The PDK used here is IHP SG13G2 with a modified .lib file: the timing, capacitance and power values were changed, while the .lef, .gds and wire RC files are unchanged. All results below are for the modified .lib, and differ from what the original PDK gives.

==> src/rtl/instr_encoder_pkg.sv <==
// Shared RV32I ALU encoding constants and request type for the encoder and
// the datapath control decoder.
package instr_encoder_pkg;

  localparam logic [6:0] OP_RTYPE   = 7'b0110011;
  localparam logic [6:0] OP_ITYPE   = 7'b0010011;
  localparam logic [6:0] FUNCT7_SUB = 7'b0100000;

  localparam logic [2:0] F3_ADD = 3'b000;
  localparam logic [2:0] F3_SLL = 3'b001;
  localparam logic [2:0] F3_SLT = 3'b010;
  localparam logic [2:0] F3_XOR = 3'b100;
  localparam logic [2:0] F3_SRL = 3'b101;
  localparam logic [2:0] F3_OR  = 3'b110;
  localparam logic [2:0] F3_AND = 3'b111;

  localparam logic [3:0] ALU_ADD = 4'b0000;
  localparam logic [3:0] ALU_SUB = 4'b0001;
  localparam logic [3:0] ALU_SLL = 4'b0010;
  localparam logic [3:0] ALU_SLT = 4'b0011;
  localparam logic [3:0] ALU_XOR = 4'b0100;
  localparam logic [3:0] ALU_SRL = 4'b0101;
  localparam logic [3:0] ALU_OR  = 4'b0110;
  localparam logic [3:0] ALU_AND = 4'b0111;

  typedef struct packed {
    logic [3:0]  alu_ctrl;
    logic        alu_src;
    logic [4:0]  rd;
    logic [4:0]  rs1;
    logic [4:0]  rs2;
    logic [11:0] imm;
  } enc_req_t;

endpackage

==> src/rtl/instr_encoder_pack.sv <==
// Combinational request -> instruction word packer with legality check.
module instr_pack
  import instr_encoder_pkg::*;
(
  input  enc_req_t    req,
  output logic [31:0] instr,
  output logic        illegal
);

  logic [2:0]  funct3;
  logic [6:0]  funct7;
  logic [11:0] imm_f;
  logic        is_shift;

  assign is_shift = (req.alu_ctrl == ALU_SLL) || (req.alu_ctrl == ALU_SRL);

  // funct3/funct7 lookup, I-type upper field, and illegal-request priority chain
  always_comb begin
    funct3  = F3_ADD;
    funct7  = 7'b0;
    illegal = 1'b0;
    case (req.alu_ctrl)
      ALU_ADD: funct3 = F3_ADD;
      ALU_SUB: begin funct3 = F3_ADD; funct7 = FUNCT7_SUB; end
      ALU_SLL: funct3 = F3_SLL;
      ALU_SLT: funct3 = F3_SLT;
      ALU_XOR: funct3 = F3_XOR;
      ALU_SRL: funct3 = F3_SRL;
      ALU_OR:  funct3 = F3_OR;
      ALU_AND: funct3 = F3_AND;
      default: funct3 = F3_ADD;
    endcase

    if (req.alu_ctrl[3])
      illegal = 1'b1;
    else if (req.alu_ctrl == ALU_SUB && req.alu_src)
      illegal = 1'b1;
    else if (is_shift && req.alu_src && req.imm[11:5] != 7'b0)
      illegal = 1'b1;

    // shift-immediates carry only shamt; upper 7 bits stay zero (no srai here)
    imm_f = is_shift ? {7'b0, req.imm[4:0]} : req.imm;

    if (req.alu_src)
      instr = {imm_f, req.rs1, funct3, req.rd, OP_ITYPE};
    else
      instr = {funct7, req.rs2, req.rs1, funct3, req.rd, OP_RTYPE};
  end

endmodule

==> src/rtl/instr_encoder.sv <==
// ALU-op -> RV32I instruction encoder with one registered output stage,
// wrapping imem address counter and sticky err/full flags.
module instr_encoder
  import instr_encoder_pkg::*;
#(
  parameter int ADDR_W = 8,
  parameter int DEPTH  = 256
) (
  input  logic              clk,
  input  logic              rst_n,
  input  logic              in_valid,
  output logic              in_ready,
  input  logic [3:0]        in_alu_ctrl,
  input  logic              in_alu_src,
  input  logic [4:0]        in_rd,
  input  logic [4:0]        in_rs1,
  input  logic [4:0]        in_rs2,
  input  logic [11:0]       in_imm,
  output logic              out_valid,
  input  logic              out_ready,
  output logic [31:0]       out_instr,
  output logic [ADDR_W-1:0] out_addr,
  output logic              err,
  output logic              full,
  input  logic              clear
);

  localparam logic [ADDR_W-1:0] LAST = ADDR_W'(DEPTH - 1);

  enc_req_t          req;
  logic [31:0]       pk_instr;
  logic              pk_illegal;
  logic [ADDR_W-1:0] cnt;
  logic              accept, load;

  assign req = '{alu_ctrl: in_alu_ctrl, alu_src: in_alu_src, rd: in_rd,
                 rs1: in_rs1, rs2: in_rs2, imm: in_imm};

  instr_pack u_pack (
    .req     (req),
    .instr   (pk_instr),
    .illegal (pk_illegal)
  );

  // clear blocks acceptance so it never races a counter increment
  assign in_ready = !full && !clear && (!out_valid || out_ready);
  assign accept   = in_valid && in_ready;
  assign load     = accept && !pk_illegal;

  // output register: load replaces (even while draining), else drain clears valid
  always_ff @(posedge clk or negedge rst_n) begin
    if (!rst_n) begin
      out_valid <= 1'b0;
      out_instr <= '0;
      out_addr  <= '0;
    end else if (load) begin
      out_valid <= 1'b1;
      out_instr <= pk_instr;
      out_addr  <= cnt;
    end else if (out_ready) begin
      out_valid <= 1'b0;
    end
  end

  // address counter and sticky flags; clear wins over everything else
  always_ff @(posedge clk or negedge rst_n) begin
    if (!rst_n) begin
      cnt  <= '0;
      err  <= 1'b0;
      full <= 1'b0;
    end else if (clear) begin
      cnt  <= '0;
      err  <= 1'b0;
      full <= 1'b0;
    end else begin
      if (load) begin
        cnt <= (cnt == LAST) ? '0 : cnt + 1'b1;
        if (cnt == LAST) full <= 1'b1;
      end
      if (accept && pk_illegal) err <= 1'b1;
    end
  end

endmodule

==> config.mk <==
export PLATFORM = ihp-sg13g2
export DESIGN_NAME = instr_encoder
export DESIGN_NICKNAME = d
export VERILOG_FILES = /design/src/rtl/instr_encoder_pkg.sv /design/src/rtl/instr_encoder_pack.sv /design/src/rtl/instr_encoder.sv
export SDC_FILE = /design/constraint.sdc
export NUM_CORES = 1
export LEC_CHECK = 0
export BUFFER_PORTS_ARGS = -buffer_cell sg13g2_buf_1
export CAP_MARGIN = 20
export CORE_MARGIN = 24
export CORE_UTILIZATION = 47
export CTS_CLUSTER_SIZE = 8
export DETAILED_ROUTE_END_ITERATION = 16
export LIB_FILES = /design/modified/sg13g2_stdcell_typ_1p20V_25C.lib
export PLACE_DENSITY = 0.78
export SKIP_LAST_GASP = 1
export SLEW_MARGIN = 20
export SYNTH_ARGS = -nofsm -noshare
export SYNTH_HDL_FRONTEND = slang
export SYNTH_HIERARCHICAL = 1
export SYNTH_SLANG_ARGS = --single-unit
==> constraint.sdc <==
create_clock -name clk -period 1.66 [get_ports clk]
set_input_delay 0.083 -clock clk [delete_from_list [all_inputs] [get_ports clk]]
set_output_delay 0.083 -clock clk [all_outputs]
set_load 0.01 [all_outputs]
==> ihp-sg13g2_excerpts/config.mk <==
# From ihp-sg13g2/config.mk (excerpt)
# A value set with ?= is a default, which the design's own settings replace.
export DONT_USE_CELLS += \
sg13g2_lgcp_1 \
sg13g2_sighold \
sg13g2_slgcp_1 \
sg13g2_dfrbp_2
export MIN_ROUTING_LAYER    ?= Metal2
export MAX_ROUTING_LAYER    ?= Metal5
==> ihp-sg13g2_excerpts/tech.lef <==
# From ihp-sg13g2/lef/sg13g2_tech.lef (excerpt)
LAYER Metal1
  TYPE ROUTING ;
  DIRECTION HORIZONTAL ;
  PITCH 0.42 ;
  WIDTH 0.16 ;
END Metal1
LAYER Metal2
  TYPE ROUTING ;
  DIRECTION VERTICAL ;
  PITCH 0.48 ;
  WIDTH 0.20 ;
END Metal2
LAYER Metal3
  TYPE ROUTING ;
  DIRECTION HORIZONTAL ;
  PITCH 0.42 ;
  WIDTH 0.20 ;
END Metal3
LAYER Metal4
  TYPE ROUTING ;
  DIRECTION VERTICAL ;
  PITCH 0.48 ;
  WIDTH 0.20 ;
END Metal4
LAYER Metal5
  TYPE ROUTING ;
  DIRECTION HORIZONTAL ;
  PITCH 0.42 ;
  WIDTH 0.20 ;
END Metal5
# From ihp-sg13g2/lef/sg13g2_stdcell.lef (excerpt)
SITE CoreSite
  CLASS CORE ;
  SIZE 0.48 BY 3.78 ;
END CoreSite
==> ihp-sg13g2_excerpts/setRC.tcl <==
# From ihp-sg13g2/setRC.tcl (excerpt)
# Resistance in kohm and capacitance in pF, per um of wire. Final timing uses extracted values instead.
set_layer_rc -layer Metal2 -resistance 2.53519E-03 -capacitance 1.69121E-04
set_layer_rc -layer Metal3 -resistance 1.54329E-03 -capacitance 1.82832E-04
set_layer_rc -layer Metal4 -resistance 6.31424E-04 -capacitance 1.66454E-04
set_layer_rc -layer Metal5 -resistance 6.84051E-04 -capacitance 8.57431E-05
set_wire_rc -signal -resistance 2.07259E-03 -capacitance 1.73072E-04
set_wire_rc -clock -resistance 2.48603E-03 -capacitance 1.44812E-04
==> ihp-sg13g2_excerpts/modified/cells.lib <==
/* Modified .lib (not the original IHP SG13G2 values) */
/* An excerpt, not the whole library; the values are the modified ones that the flow read. Cells:
   for some kinds of gate, the type with the most instances after synthesis of run 1. It also covers
   part of the worst setup path after synthesis of run 1. Delay tables are given for some arcs of
   that path, cut to the rows and columns near its slews and loads. Of an arc's conditions, only
   those that set its delay on the path are kept. The other tables are samples, cut to their first
   index points. Other cells, attributes and tables are omitted. */
/* /design/modified/sg13g2_stdcell_typ_1p20V_25C.lib (modified) */
library (sg13g2_stdcell_typ_1p20V_25C) {
  delay_model : table_lookup;
  capacitive_load_unit (1,pf);
  leakage_power_unit : "1pW";
  time_unit : "1ns";
  voltage_unit : "1V";
  nom_voltage : 1.2;
  power_lut_template (POWER_7x7ds1) {
    variable_1 : input_transition_time;
    variable_2 : total_output_net_capacitance;
  }
  lu_table_template (TIMING_DELAY_7x7ds1) {
    variable_1 : input_net_transition;
    variable_2 : total_output_net_capacitance;
  }
  power_lut_template (passive_POWER_7x1ds1) {
    variable_1 : input_transition_time;
  }
  cell (sg13g2_a21oi_1) {
    area : 9.072;
    cell_leakage_power : 57.2385;
    pin (Y) {
      direction : "output";
      function : "!((A1*A2)+B1)";
      max_capacitance : 0.3;
    }
    pin (A1) {
      direction : "input";
      capacitance : 0.00247141;
      rise_capacitance : 0.00244845;
      fall_capacitance : 0.00249437;
    }
    pin (A2) {
      direction : "input";
      capacitance : 0.00250058;
      rise_capacitance : 0.00253857;
      fall_capacitance : 0.00246259;
    }
    pin (B1) {
      direction : "input";
      capacitance : 0.0023602;
      rise_capacitance : 0.00241802;
      fall_capacitance : 0.00230239;
    }
  }
  cell (sg13g2_a22oi_1) {
    area : 10.8486;
    pin (Y) {
      direction : "output";
      function : "!((A1*A2)+(B1*B2))";
      max_capacitance : 0.3;
      timing () {
        related_pin : "B1";
        timing_sense : negative_unate;
        timing_type : combinational;
        when : "(A1 * !A2)";
        cell_rise (TIMING_DELAY_7x7ds1) {
          index_1 ("0.0186, 0.0966, 0.174");
          index_2 ("0.001, 0.0234");
          values ( \
            "0.065564, 0.217678", \
            "0.100733, 0.259011", \
            "0.124721, 0.298579" \
          );
        }
      }
    }
    pin (A1) {
      direction : "input";
      capacitance : 0.00254496;
      rise_capacitance : 0.00252607;
      fall_capacitance : 0.00256385;
    }
    pin (A2) {
      direction : "input";
      capacitance : 0.00253847;
      rise_capacitance : 0.00258059;
      fall_capacitance : 0.00249635;
    }
    pin (B1) {
      direction : "input";
      capacitance : 0.00249105;
      rise_capacitance : 0.00260354;
      fall_capacitance : 0.00237857;
    }
    pin (B2) {
      direction : "input";
      capacitance : 0.00247262;
      rise_capacitance : 0.00252461;
      fall_capacitance : 0.00242064;
    }
  }
  cell (sg13g2_and2_1) {
    area : 9.072;
    cell_leakage_power : 59.1723;
    pin (X) {
      direction : "output";
      function : "(A*B)";
      max_capacitance : 0.3;
      timing () {
        related_pin : "B";
        timing_sense : positive_unate;
        timing_type : combinational;
        cell_fall (TIMING_DELAY_7x7ds1) {
          index_1 ("0.0186, 0.0966");
          index_2 ("0.001, 0.0234, 0.039");
          values ( \
            "0.114287, 0.219415, 0.284613", \
            "0.181101, 0.288332, 0.353798" \
          );
        }
      }
    }
    pin (A) {
      direction : "input";
      capacitance : 0.00239001;
      rise_capacitance : 0.00239171;
      fall_capacitance : 0.0023883;
    }
    pin (B) {
      direction : "input";
      capacitance : 0.00238395;
      rise_capacitance : 0.00243413;
      fall_capacitance : 0.00233378;
    }
  }
  cell (sg13g2_buf_1) {
    area : 7.2576;
    cell_leakage_power : 93.7694;
    pin (X) {
      direction : "output";
      function : "A";
      max_capacitance : 0.3;
      internal_power () {
        related_pin : "A";
        rise_power (POWER_7x7ds1) {
          index_1 ("0.0186, 0.0966, 0.174");
          index_2 ("0.001, 0.0234, 0.039");
          values ( \
            "0.00394295, 0.00422585, 0.00421858", \
            "0.0037557, 0.00398759, 0.00404058", \
            "0.00378192, 0.00395202, 0.00395797" \
          );
        }
      }
    }
    pin (A) {
      direction : "input";
      capacitance : 0.00194652;
      rise_capacitance : 0.00197175;
      fall_capacitance : 0.00192128;
    }
  }
  cell (sg13g2_buf_2) {
    area : 9.072;
    pin (X) {
      direction : "output";
      function : "A";
      max_capacitance : 0.6;
      timing () {
        related_pin : "A";
        timing_sense : positive_unate;
        timing_type : combinational;
        cell_fall (TIMING_DELAY_7x7ds1) {
          index_1 ("0.0186, 0.0966");
          index_2 ("0.001, 0.0468");
          values ( \
            "0.0610477, 0.122568", \
            "0.0973287, 0.160149" \
          );
        }
      }
    }
    pin (A) {
      direction : "input";
      capacitance : 0.00225256;
      rise_capacitance : 0.00229018;
      fall_capacitance : 0.00221495;
    }
  }
  cell (sg13g2_dfrbpq_1) {
    area : 48.9888;
    cell_leakage_power : 413.518;
    pin (Q) {
      direction : "output";
      function : "IQ";
      max_capacitance : 0.3;
      timing () {
        related_pin : "CLK";
        timing_sense : non_unate;
        timing_type : rising_edge;
        cell_rise (TIMING_DELAY_7x7ds1) {
          index_1 ("0.0186, 0.0966");
          index_2 ("0.001, 0.0234, 0.039");
          values ( \
            "0.257915, 0.365567, 0.437039", \
            "0.319907, 0.428508, 0.500171" \
          );
        }
      }
    }
    pin (CLK) {
      direction : "input";
      capacitance : 0.00296356;
      rise_capacitance : 0.0031772;
      fall_capacitance : 0.0027143;
      internal_power () {
        rise_power (passive_POWER_7x1ds1) {
          index_1 ("0.0186, 0.0966");
          values ( \
            "0.00695948, 0.00671611" \
          );
        }
      }
    }
    pin (D) {
      direction : "input";
      capacitance : 0.00151899;
      rise_capacitance : 0.0015082;
      fall_capacitance : 0.0015298;
    }
    pin (RESET_B) {
      direction : "input";
      capacitance : 0.00544273;
      rise_capacitance : 0.00545335;
      fall_capacitance : 0.00543387;
    }
    ff (IQ,IQN) {
      clear : "RESET_B'";
      clocked_on : "CLK";
      next_state : "D";
    }
  }
  cell (sg13g2_inv_1) {
    area : 5.4432;
    cell_leakage_power : 47.8824;
    pin (Y) {
      direction : "output";
      function : "!(A)";
      max_capacitance : 0.3;
      timing () {
        related_pin : "A";
        timing_sense : negative_unate;
        timing_type : combinational;
        cell_rise (TIMING_DELAY_7x7ds1) {
          index_1 ("0.0186, 0.0966, 0.174");
          index_2 ("0.001, 0.0234, 0.039");
          values ( \
            "0.0226212, 0.0933866, 0.140951", \
            "0.0438167, 0.140117, 0.189576", \
            "0.0544052, 0.177133, 0.232361" \
          );
        }
      }
    }
    pin (A) {
      direction : "input";
      capacitance : 0.0030395;
      rise_capacitance : 0.00309435;
      fall_capacitance : 0.00298465;
    }
  }
  cell (sg13g2_mux2_1) {
    area : 18.144;
    cell_leakage_power : 177.364;
    pin (X) {
      direction : "output";
      function : "(!S*A0)+(S*A1)";
      max_capacitance : 0.3;
      timing () {
        related_pin : "S";
        timing_sense : negative_unate;
        timing_type : combinational;
        when : "(A0 * !A1)";
        cell_fall (TIMING_DELAY_7x7ds1) {
          index_1 ("0.0966, 0.174");
          index_2 ("0.001, 0.0234");
          values ( \
            "0.271747, 0.376035", \
            "0.30536, 0.409462" \
          );
        }
      }
      internal_power () {
        related_pin : "S";
        rise_power (POWER_7x7ds1) {
          index_1 ("0.0186, 0.0966");
          index_2 ("0.001, 0.0234");
          values ( \
            "0.00689835, 0.0071876", \
            "0.00682893, 0.00710351" \
          );
        }
      }
    }
    pin (A0) {
      direction : "input";
      capacitance : 0.00333666;
      rise_capacitance : 0.00338761;
      fall_capacitance : 0.0032857;
    }
    pin (A1) {
      direction : "input";
      capacitance : 0.00346153;
      rise_capacitance : 0.00351228;
      fall_capacitance : 0.00341078;
    }
    pin (S) {
      direction : "input";
      capacitance : 0.00606037;
      rise_capacitance : 0.00611591;
      fall_capacitance : 0.00600484;
    }
  }
  cell (sg13g2_nand2_1) {
    area : 7.2576;
    cell_leakage_power : 64.184;
    pin (Y) {
      direction : "output";
      function : "!(A*B)";
      max_capacitance : 0.3;
    }
    pin (A) {
      direction : "input";
      capacitance : 0.00251076;
      rise_capacitance : 0.00254705;
      fall_capacitance : 0.00247447;
    }
    pin (B) {
      direction : "input";
      capacitance : 0.00259096;
      rise_capacitance : 0.00269355;
      fall_capacitance : 0.00248837;
    }
  }
  cell (sg13g2_nand3_1) {
    area : 9.072;
    pin (Y) {
      direction : "output";
      function : "!(A*B*C)";
      max_capacitance : 0.3;
      timing () {
        related_pin : "C";
        timing_sense : negative_unate;
        timing_type : combinational;
        cell_fall (TIMING_DELAY_7x7ds1) {
          index_1 ("0.0186, 0.0966");
          index_2 ("0.001, 0.0234");
          values ( \
            "0.0731534, 0.246417", \
            "0.106103, 0.286417" \
          );
        }
      }
    }
    pin (A) {
      direction : "input";
      capacitance : 0.0025054;
      rise_capacitance : 0.00253669;
      fall_capacitance : 0.00247411;
    }
    pin (B) {
      direction : "input";
      capacitance : 0.00261826;
      rise_capacitance : 0.00270997;
      fall_capacitance : 0.00252654;
    }
    pin (C) {
      direction : "input";
      capacitance : 0.00259188;
      rise_capacitance : 0.00269722;
      fall_capacitance : 0.00248654;
    }
  }
  cell (sg13g2_nor2_1) {
    area : 7.2576;
    cell_leakage_power : 69.6557;
    pin (Y) {
      direction : "output";
      function : "!(A+B)";
      max_capacitance : 0.3;
    }
    pin (A) {
      direction : "input";
      capacitance : 0.00261498;
      rise_capacitance : 0.00259047;
      fall_capacitance : 0.00263949;
    }
    pin (B) {
      direction : "input";
      capacitance : 0.00251039;
      rise_capacitance : 0.00257378;
      fall_capacitance : 0.00244699;
    }
  }
  cell (sg13g2_nor3_2) {
    area : 16.3296;
    pin (Y) {
      direction : "output";
      function : "!(A+B+C)";
      max_capacitance : 0.6;
      timing () {
        related_pin : "A";
        timing_sense : negative_unate;
        timing_type : combinational;
        cell_rise (TIMING_DELAY_7x7ds1) {
          index_1 ("0.0186, 0.0966");
          index_2 ("0.001, 0.0468");
          values ( \
            "0.0691222, 0.271768", \
            "0.0939415, 0.298852" \
          );
        }
      }
    }
    pin (A) {
      direction : "input";
      capacitance : 0.00495333;
      rise_capacitance : 0.00489676;
      fall_capacitance : 0.0050099;
    }
    pin (B) {
      direction : "input";
      capacitance : 0.00494655;
      rise_capacitance : 0.00494513;
      fall_capacitance : 0.00494796;
    }
    pin (C) {
      direction : "input";
      capacitance : 0.00479179;
      rise_capacitance : 0.00493911;
      fall_capacitance : 0.00464446;
    }
  }
  cell (sg13g2_o21ai_1) {
    area : 9.072;
    cell_leakage_power : 65.8528;
    pin (Y) {
      direction : "output";
      function : "!((A1+A2)*B1)";
      max_capacitance : 0.3;
      timing () {
        related_pin : "A2";
        timing_sense : negative_unate;
        timing_type : combinational;
        cell_fall (TIMING_DELAY_7x7ds1) {
          index_1 ("0.0186, 0.0966, 0.174");
          index_2 ("0.001, 0.0234");
          values ( \
            "0.0495462, 0.168428", \
            "0.0788327, 0.212614", \
            "0.0948418, 0.249042" \
          );
        }
      }
    }
    pin (A1) {
      direction : "input";
      capacitance : 0.00333783;
      rise_capacitance : 0.00342954;
      fall_capacitance : 0.00324613;
    }
    pin (A2) {
      direction : "input";
      capacitance : 0.00330719;
      rise_capacitance : 0.00349226;
      fall_capacitance : 0.00312212;
    }
    pin (B1) {
      direction : "input";
      capacitance : 0.00317753;
      rise_capacitance : 0.00326662;
      fall_capacitance : 0.00308844;
    }
  }
  cell (sg13g2_or3_1) {
    area : 12.7008;
    cell_leakage_power : 60.9615;
    pin (X) {
      direction : "output";
      function : "(A+B+C)";
      max_capacitance : 0.3;
      timing () {
        related_pin : "A";
        timing_sense : positive_unate;
        timing_type : combinational;
        cell_rise (TIMING_DELAY_7x7ds1) {
          index_1 ("0.0186, 0.0966, 0.174");
          index_2 ("0.001, 0.0234");
          values ( \
            "0.0877967, 0.179788", \
            "0.143401, 0.235929", \
            "0.181205, 0.275218" \
          );
        }
      }
    }
    pin (A) {
      direction : "input";
      capacitance : 0.00238669;
      rise_capacitance : 0.00239643;
      fall_capacitance : 0.00237697;
    }
    pin (B) {
      direction : "input";
      capacitance : 0.00232542;
      rise_capacitance : 0.00235923;
      fall_capacitance : 0.00229161;
    }
    pin (C) {
      direction : "input";
      capacitance : 0.00221083;
      rise_capacitance : 0.00229944;
      fall_capacitance : 0.00212224;
    }
  }
  cell (sg13g2_tiehi) {
    area : 7.2576;
    cell_leakage_power : 37.1623;
    pin (L_HI) {
      direction : "output";
      function : "1";
    }
  }
  cell (sg13g2_xor2_1) {
    area : 14.5152;
    cell_leakage_power : 96.1048;
    pin (X) {
      direction : "output";
      function : "(A^B)";
      max_capacitance : 0.3;
      timing () {
        related_pin : "A";
        timing_sense : non_unate;
        timing_type : combinational;
        cell_rise (TIMING_DELAY_7x7ds1) {
          index_1 ("0.0186, 0.0966, 0.174");
          index_2 ("0.001, 0.0234, 0.039");
          values ( \
            "0.0581389, 0.18876, 0.278223", \
            "0.0864662, 0.221529, 0.311283", \
            "0.103801, 0.249114, 0.339619" \
          );
        }
      }
    }
    pin (A) {
      direction : "input";
      capacitance : 0.00689432;
      rise_capacitance : 0.00697638;
      fall_capacitance : 0.00681226;
    }
    pin (B) {
      direction : "input";
      capacitance : 0.00616273;
      rise_capacitance : 0.00626012;
      fall_capacitance : 0.00606534;
    }
  }
}
The following results are with the modified .lib, not the original.
# Cells and area after synthesis of run 1, for the excerpt's cell types
# synth_cells_by_type
cell	n	total_area_um2
dfrbpq_1	51	2498.4
mux2_1	43	780.2
buf_1	17	123.4
nand2_1	11	79.8
and2_1	9	81.6
nor2_1	9	65.3
o21ai_1	8	72.6
inv_1	8	43.5
a21oi_1	5	45.4
nand3_1	4	36.3
or3_1	3	38.1
buf_2	3	27.2
nor3_2	2	32.7
xor2_1	2	29.0
a22oi_1	1	10.8
tiehi	1	7.3
other types (16)	23	323.0
all cells	200	4294.6

# Worst setup path after synthesis of run 1, arc by arc
# Ideal clock, no wire load.
# synth_launch
path_kind	input to register
port_arrival_ns	0.0830
# synth_path_arcs
cell	pins	edge_in_out	input_slew_ns	fanout	load_pF	cell_delay_ns
and2_1	B to X	fall to fall	0.0000	2	0.0057	0.1203
mux2_2	A1 to X	fall to fall	0.0531	3	0.0096	0.2344
a22oi_1	B1 to Y	fall to rise	0.0739	1	0.0035	0.1079
o21ai_1	A2 to Y	rise to fall	0.0884	2	0.0073	0.1128
nor2b_2	A to Y	fall to rise	0.0808	3	0.0081	0.0695
nand3_1	C to Y	rise to fall	0.0616	1	0.0022	0.1009
buf_2	A to X	fall to fall	0.0656	2	0.0095	0.0944
buf_8	A to X	fall to fall	0.0295	10	0.0591	0.0887
nor3_2	A to Y	fall to rise	0.0377	1	0.0061	0.0979
mux2_1	S to X	rise to fall	0.1027	1	0.0015	0.2769
# synth_path_end
t_arrival_ns	1.3867
t_required_ns	1.4480
slack_ns	0.0612

The following results are with the modified .lib, not the original.
==> results by group, run 1 <==
Timing
  – Final Max Tran Viols: 0
  – Final Cycle Share: 89.66%
  – Final hold violation count: 0
  – Fin Hold WS: 0.05897 ns
  – Slew margin rel.: 88.79%
  – Max Clk Rate: 671.9 MHz
  – RSZ-0062 raised after global routing: false
  – Pins over their fanout limit: 0
  – Skew final: 0.003836 ns
  – Final setup fails: 0
  – Final worst setup slack: 0.1716 ns
  – Slew @ Worst Pin: 0.2812 ns
  – Fin crit period: 1.488 ns

Power
  – Total power: 1.983 mW
  – P per Cell Area: 392.5 mW/mm^2
  – Static leakage: 169.1 nW
  – Maximum vdd drop: 1.680 mV

Global route
  – Total global routing overflow: 0
  – Vias in the first global route: 1835
  – Initial antenna violation count: 0
  – Largest net degree at the start of global routing: 9
  – Total track usage: 5.670%
  – First-pass GRT wire length: 12560 um

Layout
  – Share of cells above drive strength 1: 9.180%
  – Commonest non-fill, non-tap cell in the layout: buf_1
  – Most frequent cells in the layout: buf_1 (102), dfrbpq_1 (51), mux2_1 (43)
  – Nets@finish: 339
  – ANT cells: 0
  – Fill cell count: 470
  – Final core occ: 58.31%
  – Layout area overhead: 17.66%

Die
  – Chip Height: 143.6 um
  – Die width: 143.6 um
  – Core area: 0.008666 mm^2
  – N_taps: 0
  – Starting density of the core: 49.56%
  – Die Area: 0.02062 mm^2
  – I/O Pins: 81
  – Std cell rows: 24

Drt
  – DRT iter0 DRCs: 69
  – Drt pass-1 iters: 4
  – WL Metal4: 59 um
  – Drt wl/cell: 27.45 um
  – Vias post-DR: 1653
  – Post-Route WL: 8372 um
  – # DRC: 0
  – Metal3 wire len: 4047 um
  – Wire length on Metal2: 4265 um
  – ANT nets after route: 0
  – Vias per inst: 5.420

Logic synthesis
  – Syn Std Cell Area: 0.004295 mm^2
  – Average cell area after synthesis: 21.47 um^2
  – Distinct cells, synth: 32
  – Register bit total from synthesis: 51
  – Yosys warnings: 4
  – Syn Inst Count: 200
  – Seq/Total Area, Yosys: 58.18%
  – Post-synth top flop: dfrbpq_1

Worst setup path
  – Max incr delay on CP: 0.23 ns
  – Critical path, cell by cell: buf_1 -> and2_1 -> mux2_2 -> a22oi_1 -> o21ai_1 -> nor2b_2 -> nand3_1 -> buf_2 -> buf_2 -> buf_1 -> o21ai_1
  – Worst Path Class, Setup: in -> reg
  – CP max FO: 7
  – Worst EP arrival: 1.50 ns
  – Slowest cell on crit path: mux2_2
  – Worst EP required: 1.67 ns
  – Crit path launch type: input pin
  – Worst setup EP type: flop

CTS
  – Hold buffer count at cts: 0
  – H-tree lvl count: 3
  – CTS clock-pin slew for the worst setup and hold paths: 0.05 ns
  – CTS Sinks: 51
  – CTS-repair resized insts: 0
  – CTS tree: built
  – Later-pin clock latency in the skew report: 0.23 ns
  – Setup Fix Bufs, Post-CTS: 0
  – CTS Buf Count: 9
  – Clock Path Buffers: 2
  – CTS Root Cell: buf_4

Place
  – Hpwl dp: 6938 um
  – Number of buffers added on ports: 80
  – Gpl congestion: 0.5247
  – Pre-CTS WS: -0.08250 ns

Outcome
  – Outcome: complete, no violations

Job
  – Max cap viols: 0

Hold path
  – Worst Hold Class: in -> reg
-- cell type report --
class / count / area (um^2) / share of cell area (%)
Clock buffer: 9 / 130.6 / 2.585
Tie cell: 6 / 43.55 / 0.8618
Inverter: 9 / 50.80 / 1.005
Timing Repair Buffer: 112 / 831.0 / 16.45
Clock inverter: 5 / 27.22 / 0.5386
Multi-Input combinational cell: 113 / 1471 / 29.12
Sequential cell: 51 / 2498 / 49.44
-- critical path: cells and delay by family --
family,cells,cell delay [ns]
AOI/OAI and AO/OA,3,0.35
muxes,1,0.23
and+or+nand+nor,3,0.37
buffers and inverters,4,0.45
-- per-layer routing --
layer	track usage, %	part of all wire (%)	vias up
Metal2	13.93	51	732
Metal5	0	0	-
Metal3	9.277	48	14
Metal4	0	0.70	0
Metal1	-	-	907
-- per-stage QoR --
| step | setup TNS, ns | cell area (um^2) | instances |
|---|---|---|---|
| 2_1_floorplan | 0 | 4324 | 204 |
| 3_3_place_gp | -0.3713 | 4895 | 291 |
| 3_5_place_dp | -1.697 | 4895 | 291 |
| 4_1_cts | 0 | 5053 | 305 |
| 5_1_grt | 0 | 5053 | 305 |
| 6_report | 0 | 5053 | 305 |
-- worst paths after layout --
kind / startpoint / end / slack (ns) / cells past startpoint
max: in_alu_ctrl[0] / out_addr[7] / 0.17 / 11
min: clear / full / 0.06 / 2
max reg2reg: cnt[0] / cnt[5] / 0.20 / 6
min reg2reg: err / err / 0.46 / 2
max in group asynchronous: rst_n / out_instr[18] / 0.88 / 3
min in group asynchronous: rst_n / cnt[5] / 0.30 / 1
-- report_power, final --
part / switching (mW) / internal, mW / total, mW
Combinational: 0.177 / 0.136 / 0.313
Sequential: 0.0580 / 1.19 / 1.25
Clock: 0.277 / 0.145 / 0.422
-- flip-flops by register name, summed over array words and instances, names as in the netlist --
signal,flops
cnt,8
err,1
out_addr,8
out_instr,32
full,1
out_valid,1
-- logic make-up after synthesis --
logic type / synth area share (%)
buf+inv: 7.224
flops: 58.18
mux: 18.63
other cells: 0.3380
simple gates: 10.65
compound gates: 3.970
xor+xnor: 1.014
-- cells in the mapped netlist, types with 2 or more instances --
| cell | number | area, um^2 |
|---|---|---|
| xor2_1 | 2 | 29.03 |
| nand4_1 | 3 | 32.66 |
| a21oi_1 | 5 | 45.36 |
| inv_1 | 8 | 43.55 |
| nor2_1 | 9 | 65.32 |
| nor3_1 | 2 | 18.14 |
| buf_2 | 3 | 27.22 |
| dfrbpq_1 | 51 | 2498 |
| nand2_1 | 11 | 79.83 |
| a21oi_2 | 2 | 29.03 |
| o21ai_1 | 8 | 72.58 |
| or3_1 | 3 | 38.10 |
| nor3_2 | 2 | 32.66 |
| buf_1 | 17 | 123.4 |
| nand3_1 | 4 | 36.29 |
| buf_8 | 4 | 94.35 |
| mux2_1 | 43 | 780.2 |
| and2_1 | 9 | 81.65 |
No activity file was read; power rests on OpenSTA's default activity.
==> run 2: changes to the inputs <==
Settings changed: CORE_UTILIZATION 47 to 56, PLACE_DENSITY 0.78 to 0.87, SLEW_MARGIN 20 to unset.
Clock period 1.66 ns to 1.8 ns, I/O delays scaled along.
The following results are with the modified .lib, not the original.
==> results by group, run 2 (synthesis gave the netlist of run 1 again) <==
Timing
  – Final Max Tran Viols: 0 (unchanged)
  – Final setup fails: 0 (unchanged)
  – Max Clk Rate: 614.3 MHz
  – Slew margin rel.: 88.65% (was 88.79%)
  – Fin crit period: 1.628 ns
  – RSZ-0062 raised after global routing: false (unchanged)
  – Final hold violation count: 0 (unchanged)
  – Slew @ Worst Pin: 0.2846 ns (was 0.2812 ns)
  – TNS Setup: 0 ns (unchanged)
  – Pins over their fanout limit: 0 (unchanged)
  – Skew final: 0.005533 ns (was 0.003836 ns)
  – Final Cycle Share: 90.43%

Worst setup path
  – Worst Path Class, Setup: in -> reg (unchanged)
  – Crit path launch type: input pin (unchanged)
  – Worst r2r src: cnt[0] (unchanged)
  – Crit-path most repeated cell: buf_1
  – Worst setup EP type: flop (unchanged)
  – Critical path, cell by cell: buf_1 -> and2_1 -> mux2_2 -> a22oi_1 -> o21ai_1 -> nor2b_2 -> nand3_1 -> buf_1 -> buf_1 -> mux2_1 (was buf_1 -> and2_1 -> mux2_2 -> a22oi_1 -> o21ai_1 -> nor2b_2 -> nand3_1 -> buf_2 -> buf_2 -> buf_1 -> o21ai_1)
  – Worst EP arrival: 1.66 ns (was 1.50 ns)
  – Slowest cell on crit path: mux2_1 (was mux2_2)
  – Cells on worst reg2reg path: 5 (was 6)
  – Worst EP required: 1.83 ns (was 1.67 ns)
  – R2R Setup Slk: 0.25 ns (was 0.20 ns)
  – Max incr delay on CP: 0.32 ns (was 0.23 ns)
  – CP max FO: 6 (was 7)
  – Capture point of the worst reg-to-reg path: cnt[5] (unchanged)

Layout
  – Fill cell count: 366 (was 470)
  – Nets@finish: 326 (was 339)
  – Final core occ: 68.13% (was 58.31%)
  – Biggest register: out_instr (unchanged)
  – Largest registers: out_instr x32, cnt x8, out_addr x8 (unchanged)
  – Max FFs per register: 32 (unchanged)
  – Share of cells above drive strength 1: 7.877% (was 9.180%)
  – Layout area overhead: 15.25% (was 17.66%)
  – Most frequent cells in the layout: buf_1 (94), dfrbpq_1 (51), mux2_1 (43) (was buf_1 (102), dfrbpq_1 (51), mux2_1 (43))
  – Design Area, Final: 0.004950 mm^2 (was 0.005053 mm^2)
  – Commonest non-fill, non-tap cell in the layout: buf_1 (unchanged)
  – ANT cells: 0 (unchanged)

Power
  – Psw: 463.1 uW (was 511.8 uW)
  – Sequential power share: 63.4% (was 62.9%)
  – Clk pwr share: 21.0% (was 21.3%)
  – Total power: 1.817 mW (was 1.983 mW)
  – Static leakage: 115.4 nW (was 169.1 nW)
  – Combinational cell fraction of total power: 15.6% (was 15.8%)
  – P per Cell Area: 367.1 mW/mm^2 (was 392.5 mW/mm^2)
  – Cell Int Power: 1.354 mW (was 1.471 mW)
  – Switching Fraction: 25.49% (was 25.80%)
  – Maximum vdd drop: 1.821 mV (was 1.680 mV)

Hold path
  – Hold EP: err (was full)
  – Min-Delay Path Depth: 3 (was 2)
  – Worst Min Path Start: in_valid (was clear)
  – Worst Hold Class: in -> reg (unchanged)

Global route
  – Total global routing overflow: 0 (unchanged)
  – Total track usage: 6.111% (was 5.670%)
  – Largest net degree at the start of global routing: 9 (unchanged)
  – Vias in the first global route: 1830 (was 1835)
  – First-pass GRT wire length: 12160 um (was 12560 um)
  – Initial antenna violation count: 0 (unchanged)

Die
  – Std cell rows: 22 (was 24)
  – Chip Height: 135.6 um (was 143.6 um)
  – Die Area: 0.01838 mm^2 (was 0.02062 mm^2)
  – N_taps: 0 (unchanged)
  – I/O Pins: 81 (unchanged)
  – Core area: 0.007265 mm^2 (was 0.008666 mm^2)
  – Starting density of the core: 59.12% (was 49.56%)
  – Die width: 135.6 um (was 143.6 um)

Drt
  – ANT nets after route: 0 (unchanged)
  – Post-Route WL: 8073 um (was 8372 um)
  – WL Metal4: 73 um (was 59 um)
  – # DRC: 0 (unchanged)
  – Vias post-DR: 1601 (was 1653)
  – DRT iter0 DRCs: 75 (was 69)
  – Vias per inst: 5.483 (was 5.420)
  – Wire length on Metal2: 4203 um (was 4265 um)
  – Drt pass-1 iters: 4 (unchanged)
  – Metal3 wire len: 3797 um (was 4047 um)
  – Drt wl/cell: 27.65 um (was 27.45 um)

CTS
  – Hold buffer count at cts: 0 (unchanged)
  – H-tree lvl count: 3 (unchanged)
  – Later-pin clock latency in the skew report: 0.23 ns (about the same)
  – CTS Sinks: 51 (unchanged)
  – CTS-repair resized insts: 0 (unchanged)
  – Clock Path Buffers: 2 (unchanged)
  – CTS Buf Count: 9 (unchanged)
  – Setup Fix Bufs, Post-CTS: 0 (unchanged)
  – CTS tree: built (unchanged)
  – CTS Root Cell: buf_4 (unchanged)
  – CTS clock-pin slew for the worst setup and hold paths: 0.05 ns (about the same)

Place
  – Number of buffers added on ports: 80 (unchanged)
  – Hpwl dp: 6565 um (was 6938 um)
  – Gpl congestion: 0.5405 (was 0.5247)
  – Placed cell area: 0.004792 mm^2 (was 0.004895 mm^2)

Outcome
  – Outcome: complete, no violations (unchanged)

Job
  – Max cap viols: 0 (unchanged)
run 2: changes by cell type in the layout (fill, tap and decap cells not counted), sizes merged:
cell	change
buf	-13
run 2: final cells by class:
type | instances | area, um^2 | area share [%]
clock buffers | 9 | 130.6 | 2.639
clock inverters | 5 | 27.22 | 0.5499
inverters | 9 | 50.80 | 1.026
multi-input cells | 113 | 1471 | 29.73
flip-flops and latches | 51 | 2498 | 50.48
tie cells | 6 | 43.55 | 0.8798
repair buffers | 99 | 727.6 | 14.70
run 2: worst max path at each step:
| stage | endpoint | cells past startpoint | from | slack, ns |
|---|---|---|---|---|
| 3_5_place_dp | out_instr[16] | 10 | in_alu_ctrl[2] | -0.05 |
| 4_1_cts | out_instr[16] | 10 | in_alu_ctrl[0] | 0.18 |
| 6_report | out_instr[18] | 10 | in_alu_ctrl[0] | 0.17 |
| 2_1_floorplan | cnt[6] | 10 | in_alu_ctrl[0] | 0.19 |
| 3_3_place_gp | out_instr[24] | 10 | in_alu_ctrl[0] | 0.01 |
| 5_1_grt | out_instr[16] | 10 | in_alu_ctrl[0] | 0.03 |
run 2: metrics by stage:
step	instances	worst slack, ns	hold slack (ns)
after floorplan	204	0.1942	0.2480
after detailed placement	278	-0.05468	0.3341
after global routing	292	0.02902	0.09003
after global placement	278	0.01496	0.3343
final	292	0.1722	0.08177
after CTS	292	0.1825	0.07811
run 2: power by group through the flow:
stage | combinational (mW) | clock (mW) | sequential (mW)
detailed placement | 0.293 | 0 | 1.16
CTS | 0.296 | 0.395 | 1.15
floorplan | 0.121 | 0 | 1.20
global route | 0.321 | 0.442 | 1.16
global placement | 0.287 | 0 | 1.16
finish | 0.283 | 0.382 | 1.15
run 2: worst max-delay path, delay by kind of cell:
kind	cells	cell delay, ns
buffers and inverters	3	0.41
muxes	2	0.54
and+or+nand+nor	3	0.34
AOI/OAI and AO/OA	2	0.27
run 2: routing by layer:
layer   vias up  global-route usage, %  share of wire (%)
Metal5        -                      0                  0
Metal4        0                      0               0.90
Metal3       13                  10.03                 47
Metal2      709                  14.96                 52
Metal1      879                      -                  -
==> run 3: changes to the inputs <==
Settings changed: BUFFER_PORTS_ARGS -buffer_cell sg13g2_buf_1 to unset, CORE_UTILIZATION 56 to 62, DONT_BUFFER_PORTS set to 1, PLACE_DENSITY 0.87 to 0.82.
The following results are with the modified .lib, not the original.
==> results by group, run 3 (synthesis gave the netlist of run 1 again) <==
Outcome
  – Outcome: complete, no violations (unchanged)

Timing
  – Skew final: 0.002511 ns (was 0.005533 ns)
  – Final hold violation count: 0 (unchanged)
  – Final Max Tran Viols: 0 (unchanged)
  – Max Clk Rate: 643.4 MHz (was 614.3 MHz)
  – Final Cycle Share: 86.35% (was 90.43%)
  – TNS Setup: 0 ns (unchanged)
  – RSZ-0062 raised after global routing: false (unchanged)
  – Fin crit period: 1.554 ns (was 1.628 ns)
  – Slew margin rel.: 88.69% (was 88.65%)
  – Final setup fails: 0 (unchanged)
  – Pins over their fanout limit: 0 (unchanged)
  – Slew @ Worst Pin: 0.2837 ns (was 0.2846 ns)

Worst setup path
  – Worst EP required: 1.81 ns (was 1.83 ns)
  – Worst EP arrival: 1.57 ns (was 1.66 ns)
  – Crit path launch type: input pin (unchanged)
  – Capture point of the worst reg-to-reg path: cnt[5] (unchanged)
  – Cells on worst reg2reg path: 5 (unchanged)
  – R2R Setup Slk: 0.25 ns (about the same)
  – Crit-path most repeated cell: buf_2 (was buf_1)
  – Critical path, cell by cell: and2_1 -> mux2_2 -> a22oi_1 -> o21ai_1 -> nor2b_2 -> nand3_1 -> buf_2 -> buf_2 -> mux2_1 (was buf_1 -> and2_1 -> mux2_2 -> a22oi_1 -> o21ai_1 -> nor2b_2 -> nand3_1 -> buf_1 -> buf_1 -> mux2_1)
  – WP buf/inv: 2 (was 3)
  – Cell family with most CP delay: multiplexers (unchanged)
  – Worst setup EP type: flop (unchanged)
  – Max incr delay on CP: 0.26 ns (was 0.32 ns)
  – CP max FO: 8 (was 6)
  – Worst r2r src: cnt[0] (unchanged)
  – Slowest cell on crit path: mux2_1 (unchanged)
  – Worst Path Class, Setup: in -> reg (unchanged)

Drt
  – # DRC: 0 (unchanged)
  – Vias per inst: 6.725 (was 5.483)
  – ANT nets after route: 0 (unchanged)
  – DRT iter0 DRCs: 71 (was 75)
  – Vias post-DR: 1372 (was 1601)
  – Drt wl/cell: 37.93 um (was 27.65 um)
  – Drt pass-1 iters: 4 (unchanged)
  – Post-Route WL: 7738 um (was 8073 um)

Die
  – Die Area: 0.01722 mm^2 (was 0.01838 mm^2)
  – I/O Pins: 81 (unchanged)
  – Die width: 131.2 um (was 135.6 um)
  – Std cell rows: 21 (was 22)
  – Chip Height: 131.2 um (was 135.6 um)
  – Starting density of the core: 65.15% (was 59.12%)
  – N_taps: 0 (unchanged)
  – Core area: 0.006592 mm^2 (was 0.007265 mm^2)

Global route
  – Total global routing overflow: 0 (unchanged)
  – GR Metal4 Demand/Resource: 0% (unchanged)
  – Grt Metal3 use: 9.379% (was 10.03%)
  – First-pass GRT wire length: 11470 um (was 12160 um)
  – Total track usage: 6.197% (was 6.111%)
  – Largest net degree at the start of global routing: 52 (was 9)
  – Grt peak-use layer: Metal2 (unchanged)
  – Vias in the first global route: 1490 (was 1830)
  – GR Util Metal2: 16.20% (was 14.96%)
  – Initial antenna violation count: 0 (unchanged)

CTS
  – CTS Root Cell: buf_4 (unchanged)
  – CTS tree: built (unchanged)
  – CTS Sinks: 51 (unchanged)
  – Setup Fix Bufs, Post-CTS: 0 (unchanged)
  – H-tree lvl count: 3 (unchanged)
  – CTS clock-pin slew for the worst setup and hold paths: 0.05 ns (about the same)
  – CTS Buf Count: 9 (unchanged)
  – Later-pin clock latency in the skew report: 0.22 ns (was 0.23 ns)
  – Clock Path Buffers: 2 (unchanged)
  – CTS-repair resized insts: 0 (unchanged)

Layout
  – Most frequent cells in the layout: dfrbpq_1 (51), mux2_1 (43), inv_1 (13) (was buf_1 (94), dfrbpq_1 (51), mux2_1 (43))
  – Nets@finish: 238 (was 326)
  – Final core occ: 65.51% (was 68.13%)
  – ANT cells: 0 (unchanged)
  – Fill cell count: 304 (was 366)
  – Max FFs per register: 32 (unchanged)
  – Biggest register: out_instr (unchanged)
  – Layout area overhead: 0.5492% (was 15.25%)
  – Commonest non-fill, non-tap cell in the layout: dfrbpq_1 (was buf_1)
  – Share of cells above drive strength 1: 10.78% (was 7.877%)
  – Largest registers: out_instr x32, cnt x8, out_addr x8 (unchanged)

Hold path
  – Worst Hold Class: in -> reg (unchanged)
  – Worst Min Path Start: in_valid (unchanged)
  – Hold EP: err (unchanged)
  – Min-Delay Path Depth: 2 (was 3)

Place
  – Hpwl dp: 6185 um (was 6565 um)
  – Number of buffers added on ports: 0 (was 80)
  – Gpl congestion: 0.5696 (was 0.5405)

Power
  – P per Cell Area: 400.5 mW/mm^2 (was 367.1 mW/mm^2)
  – Maximum vdd drop: 2.569 mV (was 1.821 mV)
  – Static leakage: 112.4 nW (was 115.4 nW)

Job
  – Max cap viols: 0 (unchanged)
## run 3: layout make-up
type | instances | area [um^2] | share of cell area [%]
flip-flops and latches | 51 | 2498 | 57.86
multi-input cells | 113 | 1471 | 34.08
clock buffers | 9 | 130.6 | 3.025
repair buffers | 11 | 96.16 | 2.227
inverters | 9 | 50.80 | 1.176
tie cells | 6 | 43.55 | 1.008
clock inverters | 5 | 27.22 | 0.6303
## run 3: what timing repair did
item,4_1_cts,5_1_grt
setup endpoints to repair,0,0
hold endpoints to repair,8,0
hold buffers,1,0
## run 3: where the power goes
group | switching, mW | internal [mW] | total [mW]
clock network | 0.242 | 0.133 | 0.375
registers | 0.123 | 1.10 | 1.22
logic | 0.0520 | 0.0792 | 0.131
total | 0.417 | 1.31 | 1.73
## run 3: through the flow
step / power [mW] / cells / setup WS (ns) / hold WS (ns) / area (um^2)
global route: 1.822 / 204 / 0.1187 / 0.01576 / 4318
detailed placement: 1.374 / 189 / 0.02742 / 0.1770 / 4144
CTS: 1.755 / 204 / 0.2364 / 0.005677 / 4318
floorplan: 1.316 / 204 / 0.1942 / 0.2480 / 4324
global placement: 1.361 / 189 / 0.07973 / 0.1717 / 4144
finish: 1.729 / 204 / 0.2456 / 0.02022 / 4318
## run 3: worst max path at each step
stage,start,endpoint,slack [ns],cells after the start
floorplan,in_alu_ctrl[0],cnt[6],0.19,10
global placement,in_alu_ctrl[0],out_instr[19],0.08,9
detailed placement,in_alu_ctrl[0],out_instr[23],0.03,9
CTS,cnt[1],cnt[5],0.24,5
global route,cnt[1],cnt[5],0.12,5
finish,in_alu_ctrl[0],out_instr[7],0.25,9
## run 3: per-layer routing
layer | vias up | share of wire (%) | wire length [um]
Metal5 | - | 0 | 0
Metal4 | 0 | 0.90 | 70
Metal3 | 13 | 42 | 3224
Metal2 | 654 | 57 | 4444
Metal1 | 705 | - | -
